--- config.mk ---
export PLATFORM = asap7
export DESIGN_NAME = instr_fetch_flat
export DESIGN_NICKNAME = d
export VERILOG_FILES = /design/src/rtl/instr_fetch_if.sv /design/src/rtl/instr_fetch.sv /design/src/flat_wrapper.sv
export SDC_FILE = /design/constraint.sdc
export NUM_CORES = 1
export LEC_CHECK = 0
export ABC_AREA = 1
export BUFFER_PORTS_ARGS = -buffer_cell BUFx2_ASAP7_75t_R
export CAP_MARGIN = 0
export CORE_AREA = 0.5 0.5 15.7 15.9
export CORNER = TC
export CTS_CLUSTER_SIZE = 12
export DETAILED_ROUTE_END_ITERATION = 10
export DIE_AREA = 0 0 16.2 16.4
export SKIP_CTS_REPAIR_TIMING = 1
export SLEW_MARGIN = 5
export SYNTH_ARGS = -nofsm -noshare
export SYNTH_HDL_FRONTEND = slang
export SYNTH_SLANG_ARGS = --single-unit
--- constraint.sdc ---
# times in ps, capacitances in fF
create_clock -name i_clk -period 250 [get_ports i_clk]
set_clock_uncertainty 20 [all_clocks]
set_input_delay 37.5 -clock i_clk [delete_from_list [all_inputs] [get_ports i_clk]]
set_output_delay 37.5 -clock i_clk [all_outputs]
set_load 1 [all_outputs]
--- src/rtl/instr_fetch_if.sv ---
// Fetch-stage bus bundle: instruction-memory read port plus decoder valid/ready handshake.
// master = fetch stage, slave = memory/decoder side.
interface instr_fetch_if #(
    parameter int unsigned INS_ADDR_WIDTH = 10,
    parameter int unsigned INS_WIDTH      = 33
);
    logic                      imem_en;
    logic [INS_ADDR_WIDTH-1:0] imem_addr;
    logic [INS_WIDTH-1:0]      imem_rdata;
    logic [INS_WIDTH-1:0]      instruction;
    logic [INS_ADDR_WIDTH-1:0] pc;
    logic                      ins_valid;
    logic                      ins_ready;

    modport master (
        output imem_en,
        output imem_addr,
        input  imem_rdata,
        output instruction,
        output pc,
        output ins_valid,
        input  ins_ready
    );

    modport slave (
        input  imem_en,
        input  imem_addr,
        output imem_rdata,
        input  instruction,
        input  pc,
        input  ins_valid,
        output ins_ready
    );
endinterface

--- src/rtl/instr_fetch.sv ---
// Instruction fetch: PC, credit-limited imem reads, prefetch FIFO, HALT detect and drain.
// `define INSTR_FETCH_PERF_EN adds saturating stall/fetch counters (o_stall_cycles, o_fetched_count).
module instr_fetch #(
    parameter int unsigned             INS_ADDR_WIDTH = 10,
    parameter int unsigned             ADDR_WIDTH     = 10,
    parameter int unsigned             OPCODE_WIDTH   = 3,
    parameter int unsigned             INS_WIDTH      = OPCODE_WIDTH + 3 * ADDR_WIDTH,
    parameter logic [OPCODE_WIDTH-1:0] HALT_OPCODE    = 3'b111,
    parameter int unsigned             FIFO_DEPTH     = 2
) (
    input  logic                      i_clk,
    input  logic                      i_rst,
    input  logic                      i_start,
    input  logic [INS_ADDR_WIDTH-1:0] i_start_pc,
    output logic                      o_busy,
    output logic                      o_halted,
`ifdef INSTR_FETCH_PERF_EN
    output logic [31:0]               o_stall_cycles,
    output logic [31:0]               o_fetched_count,
`endif
    instr_fetch_if.master             bus
);

    localparam int unsigned PTR_W  = $clog2(FIFO_DEPTH);
    localparam int unsigned CNT_W  = PTR_W + 1;
    localparam int unsigned OP_MSB = OPCODE_WIDTH + 3 * ADDR_WIDTH - 1;

    typedef enum logic [1:0] {
        StIdle,
        StFetch,
        StDrain,
        StHalted
    } state_e;

    state_e r_state;
    state_e w_state_next;

    logic [INS_ADDR_WIDTH-1:0] r_pc;
    logic [INS_ADDR_WIDTH-1:0] r_last_addr;
    logic                      r_inflight;

    logic [INS_WIDTH-1:0]      r_fifo_ins [FIFO_DEPTH];
    logic [INS_ADDR_WIDTH-1:0] r_fifo_pc  [FIFO_DEPTH];
    logic [PTR_W-1:0]          r_wr_ptr;
    logic [PTR_W-1:0]          r_rd_ptr;
    logic [CNT_W-1:0]          r_occ;

    logic                      w_start_acc;
    logic                      w_fetching;
    logic                      w_ret_halt;
    logic                      w_push;
    logic                      w_pop;
    logic                      w_valid;
    logic                      w_issue;
    logic [CNT_W-1:0]          w_credit;
    logic [OPCODE_WIDTH-1:0]   w_opcode;

    // ---------------------------------------------------------------- FSM
    always_ff @(posedge i_clk) begin
        if (i_rst) begin
            r_state <= StIdle;
        end else begin
            r_state <= w_state_next;
        end
    end

    always_comb begin
        w_state_next = r_state;
        unique case (r_state)
            StIdle:   if (i_start) w_state_next = StFetch;
            StFetch:  if (w_ret_halt) w_state_next = StDrain;
            StDrain:  if (r_occ == '0 && !r_inflight) w_state_next = StHalted;
            StHalted: if (i_start) w_state_next = StFetch;
            default:  w_state_next = StIdle;
        endcase
    end

    always_comb begin
        o_busy      = 1'b0;
        o_halted    = 1'b0;
        w_start_acc = 1'b0;
        w_fetching  = 1'b0;
        unique case (r_state)
            StIdle:   w_start_acc = i_start;
            StFetch: begin
                o_busy     = 1'b1;
                w_fetching = 1'b1;
            end
            StDrain:  o_busy = 1'b1;
            StHalted: begin
                o_halted    = 1'b1;
                w_start_acc = i_start;
            end
            default: ;
        endcase
    end

    // ------------------------------------------------------- issue / return
    assign w_valid  = (r_occ != '0);
    assign w_pop    = w_valid & bus.ins_ready;
    assign w_credit = r_occ + CNT_W'(r_inflight) - CNT_W'(w_pop);
    assign w_issue  = w_fetching && (w_credit < CNT_W'(FIFO_DEPTH));

    assign w_opcode   = bus.imem_rdata[OP_MSB -: OPCODE_WIDTH];
    assign w_ret_halt = r_inflight && (w_opcode == HALT_OPCODE);
    // Returns landing after HALT (DRAIN) are past the end of the program and are dropped.
    assign w_push     = w_fetching && r_inflight && (w_opcode != HALT_OPCODE);

    always_ff @(posedge i_clk) begin
        if (i_rst) begin
            r_pc        <= '0;
            r_last_addr <= '0;
            r_inflight  <= 1'b0;
        end else begin
            r_inflight <= w_issue;
            if (w_start_acc) begin
                r_pc <= i_start_pc;
            end else if (w_issue) begin
                r_pc <= r_pc + 1'b1;
            end
            if (w_issue) begin
                r_last_addr <= r_pc;
            end
        end
    end

    assign bus.imem_en   = w_issue;
    assign bus.imem_addr = w_issue ? r_pc : r_last_addr;

    // ----------------------------------------------------------- prefetch FIFO
    always_ff @(posedge i_clk) begin
        if (w_push) begin
            r_fifo_ins[r_wr_ptr] <= bus.imem_rdata;
            r_fifo_pc[r_wr_ptr]  <= r_last_addr;
        end
    end

    always_ff @(posedge i_clk) begin
        if (i_rst) begin
            r_wr_ptr <= '0;
            r_rd_ptr <= '0;
            r_occ    <= '0;
        end else begin
            if (w_push) begin
                r_wr_ptr <= r_wr_ptr + 1'b1;
            end
            if (w_pop) begin
                r_rd_ptr <= r_rd_ptr + 1'b1;
            end
            if (w_push && !w_pop) begin
                r_occ <= r_occ + 1'b1;
            end else if (!w_push && w_pop) begin
                r_occ <= r_occ - 1'b1;
            end
        end
    end

    assign bus.ins_valid   = w_valid;
    assign bus.instruction = w_valid ? r_fifo_ins[r_rd_ptr] : '0;
    assign bus.pc          = w_valid ? r_fifo_pc[r_rd_ptr] : '0;

    // ---------------------------------------------------- performance counters
`ifdef INSTR_FETCH_PERF_EN
    logic [31:0] r_stall_cycles;
    logic [31:0] r_fetched_count;

    always_ff @(posedge i_clk) begin
        if (i_rst || w_start_acc) begin
            r_stall_cycles  <= '0;
            r_fetched_count <= '0;
        end else begin
            if (w_valid && !bus.ins_ready && r_stall_cycles != '1) begin
                r_stall_cycles <= r_stall_cycles + 32'd1;
            end
            if (w_push && r_fetched_count != '1) begin
                r_fetched_count <= r_fetched_count + 32'd1;
            end
        end
    end

    assign o_stall_cycles  = r_stall_cycles;
    assign o_fetched_count = r_fetched_count;
`endif

    // ------------------------------------------------------------- assertions
    a_no_overflow: assert property (@(posedge i_clk) disable iff (i_rst)
        (w_push && !w_pop) |-> (r_occ < CNT_W'(FIFO_DEPTH)));

    a_no_underflow: assert property (@(posedge i_clk) disable iff (i_rst)
        w_pop |-> (r_occ != '0));

endmodule

--- src/flat_wrapper.sv ---
// flat-port wrapper written by rule: the top's interface ports become plain ports
module instr_fetch_flat 
#(
    parameter int unsigned             INS_ADDR_WIDTH = 10,
    parameter int unsigned             ADDR_WIDTH     = 10,
    parameter int unsigned             OPCODE_WIDTH   = 3,
    parameter int unsigned             INS_WIDTH      = OPCODE_WIDTH + 3 * ADDR_WIDTH,
    parameter logic [OPCODE_WIDTH-1:0] HALT_OPCODE    = 3'b111,
    parameter int unsigned             FIFO_DEPTH     = 2
)
  (i_clk, i_rst, i_start, i_start_pc, o_busy, o_halted, bus_imem_en, bus_imem_addr, bus_imem_rdata, bus_instruction, bus_pc, bus_ins_valid, bus_ins_ready);
  instr_fetch_if #(.INS_ADDR_WIDTH(INS_ADDR_WIDTH), .INS_WIDTH(INS_WIDTH)) bus_i ();
  input  logic i_clk;
  input  logic i_rst;
  input  logic i_start;
  input  logic [INS_ADDR_WIDTH-1:0] i_start_pc;
  output logic o_busy;
  output logic o_halted;
  output wire logic [$bits(bus_i.imem_en)-1:0] bus_imem_en;
  output wire logic [$bits(bus_i.imem_addr)-1:0] bus_imem_addr;
  input wire logic [$bits(bus_i.imem_rdata)-1:0] bus_imem_rdata;
  output wire logic [$bits(bus_i.instruction)-1:0] bus_instruction;
  output wire logic [$bits(bus_i.pc)-1:0] bus_pc;
  output wire logic [$bits(bus_i.ins_valid)-1:0] bus_ins_valid;
  input wire logic [$bits(bus_i.ins_ready)-1:0] bus_ins_ready;
  assign bus_imem_en = bus_i.imem_en;
  assign bus_imem_addr = bus_i.imem_addr;
  assign bus_i.imem_rdata = bus_imem_rdata;
  assign bus_instruction = bus_i.instruction;
  assign bus_pc = bus_i.pc;
  assign bus_ins_valid = bus_i.ins_valid;
  assign bus_i.ins_ready = bus_ins_ready;
  instr_fetch #(.INS_ADDR_WIDTH(INS_ADDR_WIDTH), .ADDR_WIDTH(ADDR_WIDTH), .OPCODE_WIDTH(OPCODE_WIDTH), .INS_WIDTH(INS_WIDTH), .HALT_OPCODE(HALT_OPCODE), .FIFO_DEPTH(FIFO_DEPTH)) u_core (.i_clk(i_clk), .i_rst(i_rst), .i_start(i_start), .i_start_pc(i_start_pc), .o_busy(o_busy), .o_halted(o_halted), .bus(bus_i));
endmodule
## Word-level counts from Yosys, hierarchy flattened

Memories as Yosys holds them, arrays and structs flattened. A register that Yosys moved wholly into a read port is not among the register bits.
Cells that the tools add are included.

| cells by class | value |
|---|---|
| reductions and logical operators | 18 |
| equal/unequal tests | 8 |
| $lt $le $gt $ge | 1 |
| muxes and demuxes | 21 |
| add/sub/neg operators | 7 |
| bitwise gates (word level) | 1 |

Operators with widths:

| cell | number |
|---|---|
| 2-to-1 mux 10 bit | 4 |
| 2-to-1 mux 33 bit | 1 |
| adder 10 x 1 -> 10 bit, second input constant | 1 |
| 2-to-1 mux 1 bit | 10 |
| 2-to-1 mux 2 bit | 5 |
| logical AND 1 bit | 7 |
| inequality test 2 x 1 -> 1 bit, second input constant | 3 |
| case mux 2 bit (3 select lines) | 1 |
| nonzero test 2 bit | 3 |
| equality test 2 bit, second input constant | 2 |
| zero test 2 bit | 2 |
| OR reduction 2 bit | 2 |
| equality test 3 bit, second input constant | 1 |
| zero test 1 bit | 3 |
| inequality test 3 bit, second input constant | 1 |
| AND reduction 3 bit | 1 |
| adder 1 bit, second input constant | 2 |
| adder 2 x 1 -> 2 bit | 1 |
| adder 2 x 1 -> 2 bit, second input constant | 1 |
| equality test 2 x 1 -> 1 bit, second input constant | 1 |
| less-than comparator 2 bit, second input constant | 1 |
| subtractor 2 x 1 -> 2 bit | 1 |
| subtractor 2 x 1 -> 2 bit, second input constant | 1 |
| bitwise AND 1 bit | 1 |

| storage, ports and cells | value |
|---|---|
| flip-flop bits (word level) | 27 |
| bits of input ports | 47 |
| output and inout port bits | 57 |
| bits in writable memories | 86 |
| memories kept | 2 |
| word-level logic and storage cells | 65 |

Memory list:

| memory | words | bits a word | read ports | clocked after memory_dff | write ports | line | source |
|---|---|---|---|---|---|---|---|
| u_core.r_fifo_ins | 2 | 33 | 1 | 1 | 1 | instr_fetch.sv:42 | `logic [INS_WIDTH-1:0] r_fifo_ins [FIFO_DEPTH];` |
| u_core.r_fifo_pc | 2 | 10 | 1 | 1 | 1 | instr_fetch.sv:43 | `logic [INS_ADDR_WIDTH-1:0] r_fifo_pc [FIFO_DEPTH];` |

## Logic depth before layout (Yosys ltp)

Gate-level depths: netlist of run 1.

| depth | value |
|---|---|
| depth after elaboration | 8 |
| mapped depth | 10 |
| gate-level depth less buffers | 8 |

## Worst setup path after synthesis of run 1

Ideal clock, no wire load.

| timing path | value |
|---|---|
| kind | flip-flop to flip-flop |
| start | register u_core.r_state[1] |
| end | memory u_core.r_fifo_ins[0][10] |
| clock period less this slack | 282.1 ps |
| setup time | 17.5 ps |
| path slack | -32.1 ps |
| path buffers | 2 |
| stages on the path, launching flop included | 9 |
| data required time | 212.5 ps |
| arrival | 244.6 ps |
| path through | DFFHQNx1 INVx3 NOR2x2 INVx4 NOR3x1 NAND2x2 BUFx6f BUFx3 OA21x2 |

| between the ends | value |
|---|---|
| word-level cells in the longest chain between the ends | 6 |

Ends and longest elaborated chain:

| item | line | source |
|---|---|---|
| start: declaration | instr_fetch.sv:35 | `state_e r_state;` |
| start signal: assignment | instr_fetch.sv:61 | `r_state <= StIdle;` |
| start signal: assignment | instr_fetch.sv:63 | `r_state <= w_state_next;` |
| equality test 2 x 1 -> 1 bit | instr_fetch.sv:83 | `unique case (r_state)` |
| 2-to-1 mux 1 bit | instr_fetch.sv:83 |  |
| logical AND 1 bit (2 in a row) | instr_fetch.sv:107 | `assign w_push = w_fetching && r_inflight && (w_opcode != HALT_OPCODE);` |
| 2-to-1 mux 1 bit | instr_fetch.sv:132 | `if (w_push) begin` |
| 2-to-1 mux 1 bit (not written as such) | instr_fetch.sv:133 | `r_fifo_ins[r_wr_ptr] <= bus.imem_rdata;` |
| end: declaration | instr_fetch.sv:42 |  |

No other way between the ends.

## Worst setup path in the final report of run 1

| timing path | value |
|---|---|
| start | register u_core.r_occ[0] |
| end | output port bus_imem_addr[8] |

| between the ends | value |
|---|---|
| word-level cells in the longest chain between the ends | 6 |
| elaborated cells on any way between the ends | 7 |
| classes of those cells | add/sub: 2; order compare: 1; mux: 1; bitwise: 1; reduce/logical: 2 |

Ends and longest elaborated chain:

| item | line | source |
|---|---|---|
| start: declaration | instr_fetch.sv:46 | `logic [CNT_W-1:0] r_occ;` |
| start signal: assignment | instr_fetch.sv:151 | `r_occ <= r_occ + 1'b1;` |
| start signal: assignment | instr_fetch.sv:153 | `r_occ <= r_occ - 1'b1;` |
| parallel branches: the longest is 2 deep, another holds adder 2 x 1 -> 2 bit | n/a |  |
| subtractor 2 x 1 -> 2 bit * | instr_fetch.sv:101 | `assign w_credit = r_occ + CNT_W'(r_inflight) - CNT_W'(w_pop);` |
| less-than comparator 2 bit * | instr_fetch.sv:102 | `assign w_issue = w_fetching && (w_credit < CNT_W'(FIFO_DEPTH));` |
| logical AND 1 bit * | instr_fetch.sv:102 |  |
| 2-to-1 mux 10 bit * | instr_fetch.sv:128 | `assign bus.imem_addr = w_issue ? r_pc : r_last_addr;` |
| end: declaration | flat_wrapper.sv:20 | `output wire logic [$bits(bus_i.imem_addr)-1:0] bus_imem_addr;` |

Every way passes the cells marked *.

==> results.txt, run 1 <==
Result of the run = complete, but fails checks
Violated checks = negative setup slack
Top-count cell post-synth = NAND2x1
Detailed-router iteration count before antenna repair = 4
Power per standard cell area = 21,000 mW/mm^2
Largest net degree at the start of global routing = 37
Vias per std cell = 6.01
Starting utilization of the core area = 35.9%
Width of the die = 16.2 um
Number of top-level pins = 104
Footprint of the multi-input gates = 42.8 um^2
Fraction of synthesis flops using an asynchronous set or reset pin = 0%
Path class of the lowest-slack min-delay path = input pin to flop
Number of antenna repair diodes = 0
Share of the cycle needed by the critical path after routing = 152%
Max frequency = 2630 MHz
Area of the core = 229 um^2
Overall die area = 266 um^2
Die Y = 16.4 um
Average wire length per cell after detail routing = 1.70 um
Switching power of the nets = 733 uW
WP data arrival = 323 ps
Transition time at the pin with the least slew margin = 62.4 ps
Leakage power = 0.134 uW
Via Count = 6,456
Prevailing post-synth register cell = DFFHQNx1
Setup slack at placement = -47.0 ps
Clk Latency, worst-skew pair = 83 ps
Post-route total power = 2540 uW
Post-synthesis cell area = 82.0 um^2
Share of layout cells above drive strength 1 = 56.0%
GR Overflow Total = 0
Synthesized flop and latch total = 114
Vias in the first global route = 5,478
Path type of the worst setup path = flop to output pin
First-iteration detailed-routing DRC count = 110
Fraction of synthesized cell area taken by the top area cell type = 40.5%
Total number of H-tree levels = 4
Wire length of the first global-routing pass = 2480 um
Worst Path Required = 193 ps
Clock network power share = 28.4%
Logic gate share of total power = 35.4%
Part of the total power dissipated in sequential elements = 36.2%
Fraction of the yosys area taken by sequential cells = 40.5%
Max Slew Vio Count = 0
Largest fanout on the critical path = 12
Hpwl dp = 1150 um
Floorplan row count = 56
Clock tree from TritonCTS = built
Most instantiated cells after synthesis = NAND2x1 (128), DFFHQNx1 (114), INVx1 (63)
CTS Buffer Depth = 2
Critical path endpoint category = output pin
Clock slew at the register clock pins of the worst setup and hold paths = 14 ps
Area growth from synthesis to layout = 47.5%
Post-synth top area cell = DFFHQNx1
Final design utilization = 52.9%
Aggregate routed wire length = 1830 um
RSZ-0062 raised after global routing = true
# setup viols final = 171
Post-synthesis area per instance = 0.130 um^2
Placed Area = 95.7 um^2
Number of instances in the synthesized netlist = 631
Sink count of the clock tree = 114
PnR worst setup slack = -131 ps
Number of hold-slack violations in the final timing report = 0
Synth Net Count = 678
Synthesis warning total = 1
Number of DRC violations after detailed routing = 0
Post-Layout Inst Area = 121 um^2
Num CTS Buffers = 17
Relative max-transition margin = 80.5%
Cell types with the largest area share after synthesis = DFFHQNx1 (41%), NAND2x1 (14%), OA21x2 (7.6%)
Number of nets with antenna violations after routing = 0
# Max-Cap Violations = 0
Worst hold margin = 3.59 ps
Placer congestion estimate = 0.545
Sequential cell area = 33.3 um^2
Count of cell types in the netlist = 27
PortBufs = 103
Number of nets at the end of the flow = 996
Internal Dissipation = 1800 uW
Clock tree root driver cell = BUFx4
Total routing usage reported by global routing = 7.24%
Worst ir drop on vdd = 5.29 mV
Proportion of total power due to net switching = 28.9%
Final min period = 381 ps
Type of origin of the critical path = flop
Fill cell count = 1,152
-- worst max-delay path, cell delays in order (launching register included) --
cell and delay [ps]:
DFFHQNx1 71, NOR2x2 22, NAND2x2 21, NOR2x2 14, INVx2 8, AOI21x1 14, BUFx6f 27, OR2x2 29
NAND2x1 11, BUFx3 18
-- sequential cells by signal (all words and copies together), names as in the netlist, named ones only --
| name | count |
|---|---|
| u_core.r_occ | 2 |
| u_core.r_fifo_ins | 66 |
| u_core.r_fifo_pc | 20 |
| u_core.r_pc | 10 |
| u_core.r_inflight | 1 |
| u_core.r_wr_ptr | 1 |
| u_core.r_last_addr | 10 |
| u_core.r_state | 2 |
| u_core.r_rd_ptr | 1 |
-- per-stage QoR --
stage / setup TNS (ps) / cells
5_1_grt: -11878 / 1074
6_report: -10228 / 1074
3_3_place_gp: -2729 / 870
4_1_cts: -8041 / 902
2_1_floorplan: -1693 / 631
3_5_place_dp: -3114 / 870
-- layer usage --
layer  up-vias  track usage (%)  routed length (um)
M1        2683                -                   -
M2        3446             16.2                 731
M3         261             14.2                 944
M4          66             2.44                 107
M5           0             2.62                  45
M6           0                0                   0
M7           -                0                   0
-- placed cells by master, fill, tap and decap left out, types with 2 or more instances in the layout --
master    synthesis  routed
INVx3             2       7
NAND2x2           6      16
AO21x1           21      21
AND3x1            4       4
AND2x4            0       2
NOR2x1           40      29
BUFx10            0      21
NOR2x2            4      15
BUFx3             6     117
BUFx12f           3      12
INVx2             0       2
OR2x2             8       8
XOR2x2            6       6
INVx1            63      59
BUFx24            0       3
BUFx4f            4       2
OA211x2          43      43
OA21x2           61      61
NAND3x1           4       4
OR3x1             4       4
BUFx2            26     174
OAI21x1          24      24
BUFx6f            6      39
NAND2x1         128     119
AOI21x1          46      46
DFFHQNx1        114     112
-- final timing paths --
| path | slack, ps | start | to | cells past startpoint |
|---|---|---|---|---|
| worst max-delay path | -131 | u_core.r_occ[0]$_SDFFE_PP0P_ | bus_imem_addr[8] | 9 |
| worst min-delay path | 4 | bus_ins_ready | u_core.r_occ[1]$_SDFFE_PP0P_ | 5 |
| worst max register to register | -52 | u_core.r_state[1]$_SDFFE_PP0P_ | u_core.r_fifo_ins[1][4]$_DFFE_PP_ | 9 |
| worst min register to register | 33 | u_core.r_fifo_ins[1][21]$_DFFE_PP_ | u_core.r_fifo_ins[1][21]$_DFFE_PP_ | 1 |
-- area by class of cell --
type                       count  area share, %
multi-input combinational    407           35.4
sequential                   114           27.5
timing repair buffer         343           26.7
clock buffer                  28           4.82
tap                          112           2.70
inverter                      66           2.58
clock inverter                 4          0.241
-- power by group through the flow --
stage          Combinational, uW  Clock (uW)  Sequential (uW)
2_1_floorplan                594           0              929
3_3_place_gp                 744           0              931
3_5_place_dp                 755           0              934
4_1_cts                      759         727              918
5_1_grt                      941         747              927
6_report                     898         720              919
-- cells by family (layout without fill, tap and decap cells) --
kind of cell	after synthesis	after routing	synth area share [%]
AOI/OAI and AO/OA	195	195	25.9
xor gates and xnor gates	7	7	1.37
and+or+nand+nor	204	205	23.0
DFF	114	114	40.5
buffers and inverters	111	441	9.19
(Power assumes the default switching activity.)
==> run 2, diff against run 1 <==
CORE_AREA = 0.5 0.5 17.2 17.4   (was 0.5 0.5 15.7 15.9)
DIE_AREA = 0 0 17.7 17.9   (was 0 0 16.2 16.4)
==> results.txt, run 2 (same netlist as run 1, synthesis figures left out) <==
Vias per std cell = 5.90
Share of the cycle needed by the critical path after routing = 151%
# Max-Cap Violations = 0
Power per standard cell area = 20,700 mW/mm^2
Clk Latency, worst-skew pair = 83 ps
CTS Buffer Depth = 2
Sink count of the clock tree = 114
Clock tree from TritonCTS = built
Leading cell type in the layout, fill and taps excluded = BUFx2
Worst ir drop on vdd = 8.21 mV
Wire length of the first global-routing pass = 2440 um
Violated checks = negative setup slack
Depth of the worst hold-timing path = 6
Flip-flop count of the largest register after layout = 66
Total routing usage reported by global routing = 5.97%
Biggest registers after layout = u_core.r_fifo_ins (66), u_core.r_fifo_pc (20)
Clock slew at the register clock pins of the worst setup and hold paths = 14 ps
Num CTS Buffers = 17
Number of antenna repair diodes = 0
Transition time at the pin with the least slew margin = 82.0 ps
Area of the core = 278 um^2
Clock tree root driver cell = BUFx4
Width of the die = 17.7 um
Floorplan row count = 62
Reg with most FFs = u_core.r_fifo_ins
Final design utilization = 42.9%
WP data arrival = 321 ps
Origin of the critical flop-to-flop path = u_core.r_occ[0]$_SDFFE_PP0P_
Source of the worst hold timing path = i_rst
Worst hold margin = 3.67 ps
Path class of the lowest-slack min-delay path = input pin to flop
Leakage power = 0.128 uW
RSZ-0062 raised after global routing = true
Vias in the first global route = 5,180
Final min period = 379 ps
Endpoint of the worst-slack reg-to-reg timing path = u_core.r_pc[0]$_SDFFE_PP0P_
Number of hold-slack violations in the final timing report = 0
Min-Delay Endpoint = u_core.r_pc[6]$_SDFFE_PP0P_
Setup slack at placement = -45.5 ps
Area growth from synthesis to layout = 45.5%
PnR worst setup slack = -129 ps
Number of nets with antenna violations after routing = 0
Via Count = 6,366
First-iteration detailed-routing DRC count = 57
Cell count of the worst reg-to-reg path = 9
Source of the critical timing path = u_core.r_occ[0]$_SDFFE_PP0P_
Result of the run = complete, but fails checks
Hpwl dp = 1100 um
Share of layout cells above drive strength 1 = 55.6%
Path type of the worst setup path = flop to output pin
Starting utilization of the core area = 29.5%
Detailed-router iteration count before antenna repair = 3
Max Slew Vio Count = 0
PortBufs = 103
Number of nets at the end of the flow = 991
Total number of H-tree levels = 4
Overall die area = 317 um^2
Die Y = 17.9 um
Relative max-transition margin = 74.4%
Worst Path Required = 193 ps
Max frequency = 2640 MHz
Type of origin of the critical path = flop
Largest net degree at the start of global routing = 36
Largest fanout on the critical path = 3
Commonest non-fill, non-tap cells in the layout = BUFx2 (174), NAND2x1 (121), BUFx3 (115)
Number of DRC violations after detailed routing = 0
Aggregate routed wire length = 1810 um
Post-route total power = 2470 uW
# setup viols final = 162
Number of top-level pins = 104
Placer congestion estimate = 0.511
Critical path endpoint category = output pin
GR Overflow Total = 0
Register-to-register setup slack = -49 ps
Average wire length per cell after detail routing = 1.68 um
Sum of negative setup slack = -9468 ps
## run 2: worst max path at each step
stage	endpoint	slack (ps)
floorplan	u_core.r_fifo_ins[1][22]$_DFFE_PP_	-24
global placement	bus_imem_addr[7]	-43
detailed placement	bus_imem_addr[7]	-45
CTS	bus_imem_addr[7]	-137
global route	bus_imem_addr[9]	-146
finish	bus_imem_addr[7]	-129
## run 2: layout make-up
cell class | count | area, um^2
Multi-Input combinational cell | 407 | 42.9
Fill cell | 1350 | 159
Clock inverter | 1 | 0.0729
Sequential cell | 114 | 33.3
Inverter | 66 | 3.12
Tap cell | 124 | 3.62
Clock buffer | 29 | 5.07
Timing Repair Buffer | 338 | 31.3
## run 2: critical path, stage by stage, from the launching register on
cell	delay (ps)
DFFHQNx1	70
NOR2x2	21
BUFx3	24
INVx1	14
OAI21x1	15
AOI21x1	18
OR3x1	38
NAND2x1	18
BUFx3	19
## run 2: per-stage QoR
stage | instances | area, um^2
2_1_floorplan | 631 | 83.2
3_3_place_gp | 876 | 95.5
3_5_place_dp | 876 | 95.5
4_1_cts | 906 | 101
5_1_grt | 1079 | 119
6_report | 1079 | 119
## run 2: where the power goes
part	switching, uW	total, uW	internal [uW]
logic	394	927	532
registers	115	917	802
clock network	219	623	404
## run 2: layer usage
metal	GRT usage [%]	wire length, um	vias up
M6	0	0	0
M1	-	-	2670
M2	13.8	778	3415
M5	1.99	46	0
M4	2.49	98	67
M3	11.0	887	214
M7	0	0	-
==> run 3, diff against run 2 <==
BUFFER_PORTS_ARGS = default   (was -buffer_cell BUFx2_ASAP7_75t_R)
CORE_AREA = 0.5 0.5 12.6 12.8   (was 0.5 0.5 17.2 17.4)
DIE_AREA = 0 0 13.1 13.3   (was 0 0 17.7 17.9)
DONT_BUFFER_PORTS = 1   (was default)
PLACE_DENSITY = 0.77   (was default)
==> results.txt, run 3 (same netlist as run 1, synthesis figures left out) <==
Result of the run = complete, but fails checks
Violated checks = negative hold slack, negative setup slack
GR Overflow Total = 0
Vias per std cell = 6.58
Overall die area = 174 um^2
Commonest non-fill, non-tap cells in the layout = BUFx2 (166), DFFHQNx1 (112), NAND2x1 (101)
Proportion of total power due to net switching = 30.8%
Area growth from synthesis to layout = 41.2%
Internal Dissipation = 1710 uW
Type of origin of the critical path = flop
PnR worst setup slack = -116 ps
Leakage power = 0.125 uW
Largest fanout on the critical path = 10
Max frequency = 2730 MHz
Sink count of the clock tree = 114
Clock network power share = 26.8%
WP data arrival = 308 ps
Number of DRC violations after detailed routing = 0
Path type of the worst setup path = flop to output pin
Via Count = 6,451
Clock slew at the register clock pins of the worst setup and hold paths = 14 ps
Number of top-level pins = 104
Share of layout cells above drive strength 1 = 54.6%
Flip-flop count of the largest register after layout = 66
Part of the total power dissipated in sequential elements = 37.9%
Final design utilization = 79.2%
Max Slew Vio Count = 0
Clock tree from TritonCTS = built
Num CTS Buffers = 17
# setup viols final = 169
CTS Buffer Depth = 2
Critical path endpoint category = output pin
Starting utilization of the core area = 56.1%
Wire length of the first global-routing pass = 2300 um
Average wire length per cell after detail routing = 1.99 um
Final min period = 366 ps
Reg with most FFs = u_core.r_fifo_ins
Worst Path Required = 193 ps
# Max-Cap Violations = 0
Total number of H-tree levels = 4
Detailed-router iteration count before antenna repair = 4
Hpwl dp = 1040 um
Number of nets at the end of the flow = 924
Largest net degree at the start of global routing = 39
Width of the die = 13.1 um
Die Y = 13.3 um
Source of the worst hold timing path = bus_ins_ready
First-iteration detailed-routing DRC count = 114
Aggregate routed wire length = 1960 um
Vias in the first global route = 5,062
Power per standard cell area = 21,400 mW/mm^2
Logic gate share of total power = 35.3%
RSZ-0062 raised after global routing = true
Placer congestion estimate = 0.554
Number of hold-slack violations in the final timing report = 20
Number of nets with antenna violations after routing = 0
Fill cell count = 554
Leading cell type in the layout, fill and taps excluded = BUFx2
Transition time at the pin with the least slew margin = 90.3 ps
Clk Latency, worst-skew pair = 84 ps
Share of the cycle needed by the critical path after routing = 146%
Worst hold margin = -48.3 ps
Source of the critical timing path = u_core.r_state[1]$_SDFFE_PP0P_
Post-route total power = 2470 uW
Relative max-transition margin = 71.8%
Origin of the critical flop-to-flop path = u_core.r_state[1]$_SDFFE_PP0P_
Clock tree root driver cell = BUFx4
Worst ir drop on vdd = 6.41 mV
Total routing usage reported by global routing = 10.5%
Floorplan row count = 45
PortBufs = 0
Switching power of the nets = 761 uW
Biggest registers after layout = u_core.r_fifo_ins (66), u_core.r_fifo_pc (20)
Path class of the lowest-slack min-delay path = input pin to flop
Sum of negative setup slack = -8525 ps
Number of antenna repair diodes = 0
Area of the core = 146 um^2
-- run 3: cell types whose count changed in the layout (fill, tap and decap cells not counted), moves of 2 or more --
cell | previous run | this run
NAND2x1 | 121 | 101
BUFx12f | 11 | 22
BUFx6f | 38 | 32
BUFx2 | 174 | 166
BUFx3 | 115 | 45
NAND2x2 | 14 | 34
INVx3 | 3 | 6
BUFx4f | 7 | 10
NOR2x2 | 13 | 16
INVx2 | 4 | 2
NOR2x1 | 31 | 28
-- run 3: through the flow --
stage / hold WS [ps] / worst slack, ps / instances / area, um^2
CTS: -74.1 / -123 / 773 / 92.6
global route: -53.7 / -129 / 980 / 116
global placement: 14.5 / -28.5 / 741 / 87.0
detailed placement: 14.6 / -33.0 / 741 / 87.0
finish: -48.3 / -116 / 980 / 116
floorplan: 23.6 / -24.3 / 631 / 83.2
-- run 3: final cells by class --
type | instances | area, um^2 | share of cell area [%]
clock inverters | 4 | 0.335 | 0.290
flip-flops and latches | 114 | 33.3 | 28.7
multi-input cells | 407 | 43.9 | 37.9
well taps | 90 | 2.62 | 2.27
inverters | 66 | 3.12 | 2.69
clock buffers | 28 | 5.23 | 4.52
repair buffers | 271 | 27.4 | 23.6
-- run 3: path summary, 6_finish.rpt --
check / cells after the start / slack [ps] / to
worst min-delay path: 2 / -48 / flop
worst min register to register: 1 / 33 / u_core.r_fifo_ins[1][16]$_DFFE_PP_
worst max-delay path: 8 / -116 / bus_imem_addr[5]
worst max register to register: 8 / -38 / u_core.r_fifo_ins[1][0]$_DFFE_PP_
-- run 3: layer usage --
| layer | routed length (um) | part of all wire (%) | vias up | global-route usage (%) |
|---|---|---|---|---|
| M3 | 1060 | 54 | 376 | 20.7 |
| M5 | 58 | 3.0 | 0 | 4.02 |
| M6 | 0 | 0 | 0 | 0 |
| M2 | 660 | 34 | 3458 | 22.2 |
| M4 | 172 | 8.8 | 78 | 4.50 |
| M1 | - | - | 2539 | - |
| M7 | 0 | 0 | - | 0 |
-- run 3: critical path: stages, from the launching register on --
cell and delay (ps):
DFFHQNx1 62, INVx3 13, NOR2x2 15, INVx4 10, BUFx3 25, AOI21x1 22, BUFx5 39, NAND2x1 17
NAND2x1 18
-- run 3: power by group through the flow --
stage / Clock (uW) / Sequential [uW] / Combinational, uW
final: 664 / 938 / 873
after global routing: 686 / 945 / 905
after CTS: 663 / 919 / 703
after detailed placement: 0 / 935 / 699
after global placement: 0 / 932 / 687
after floorplan: 0 / 929 / 594
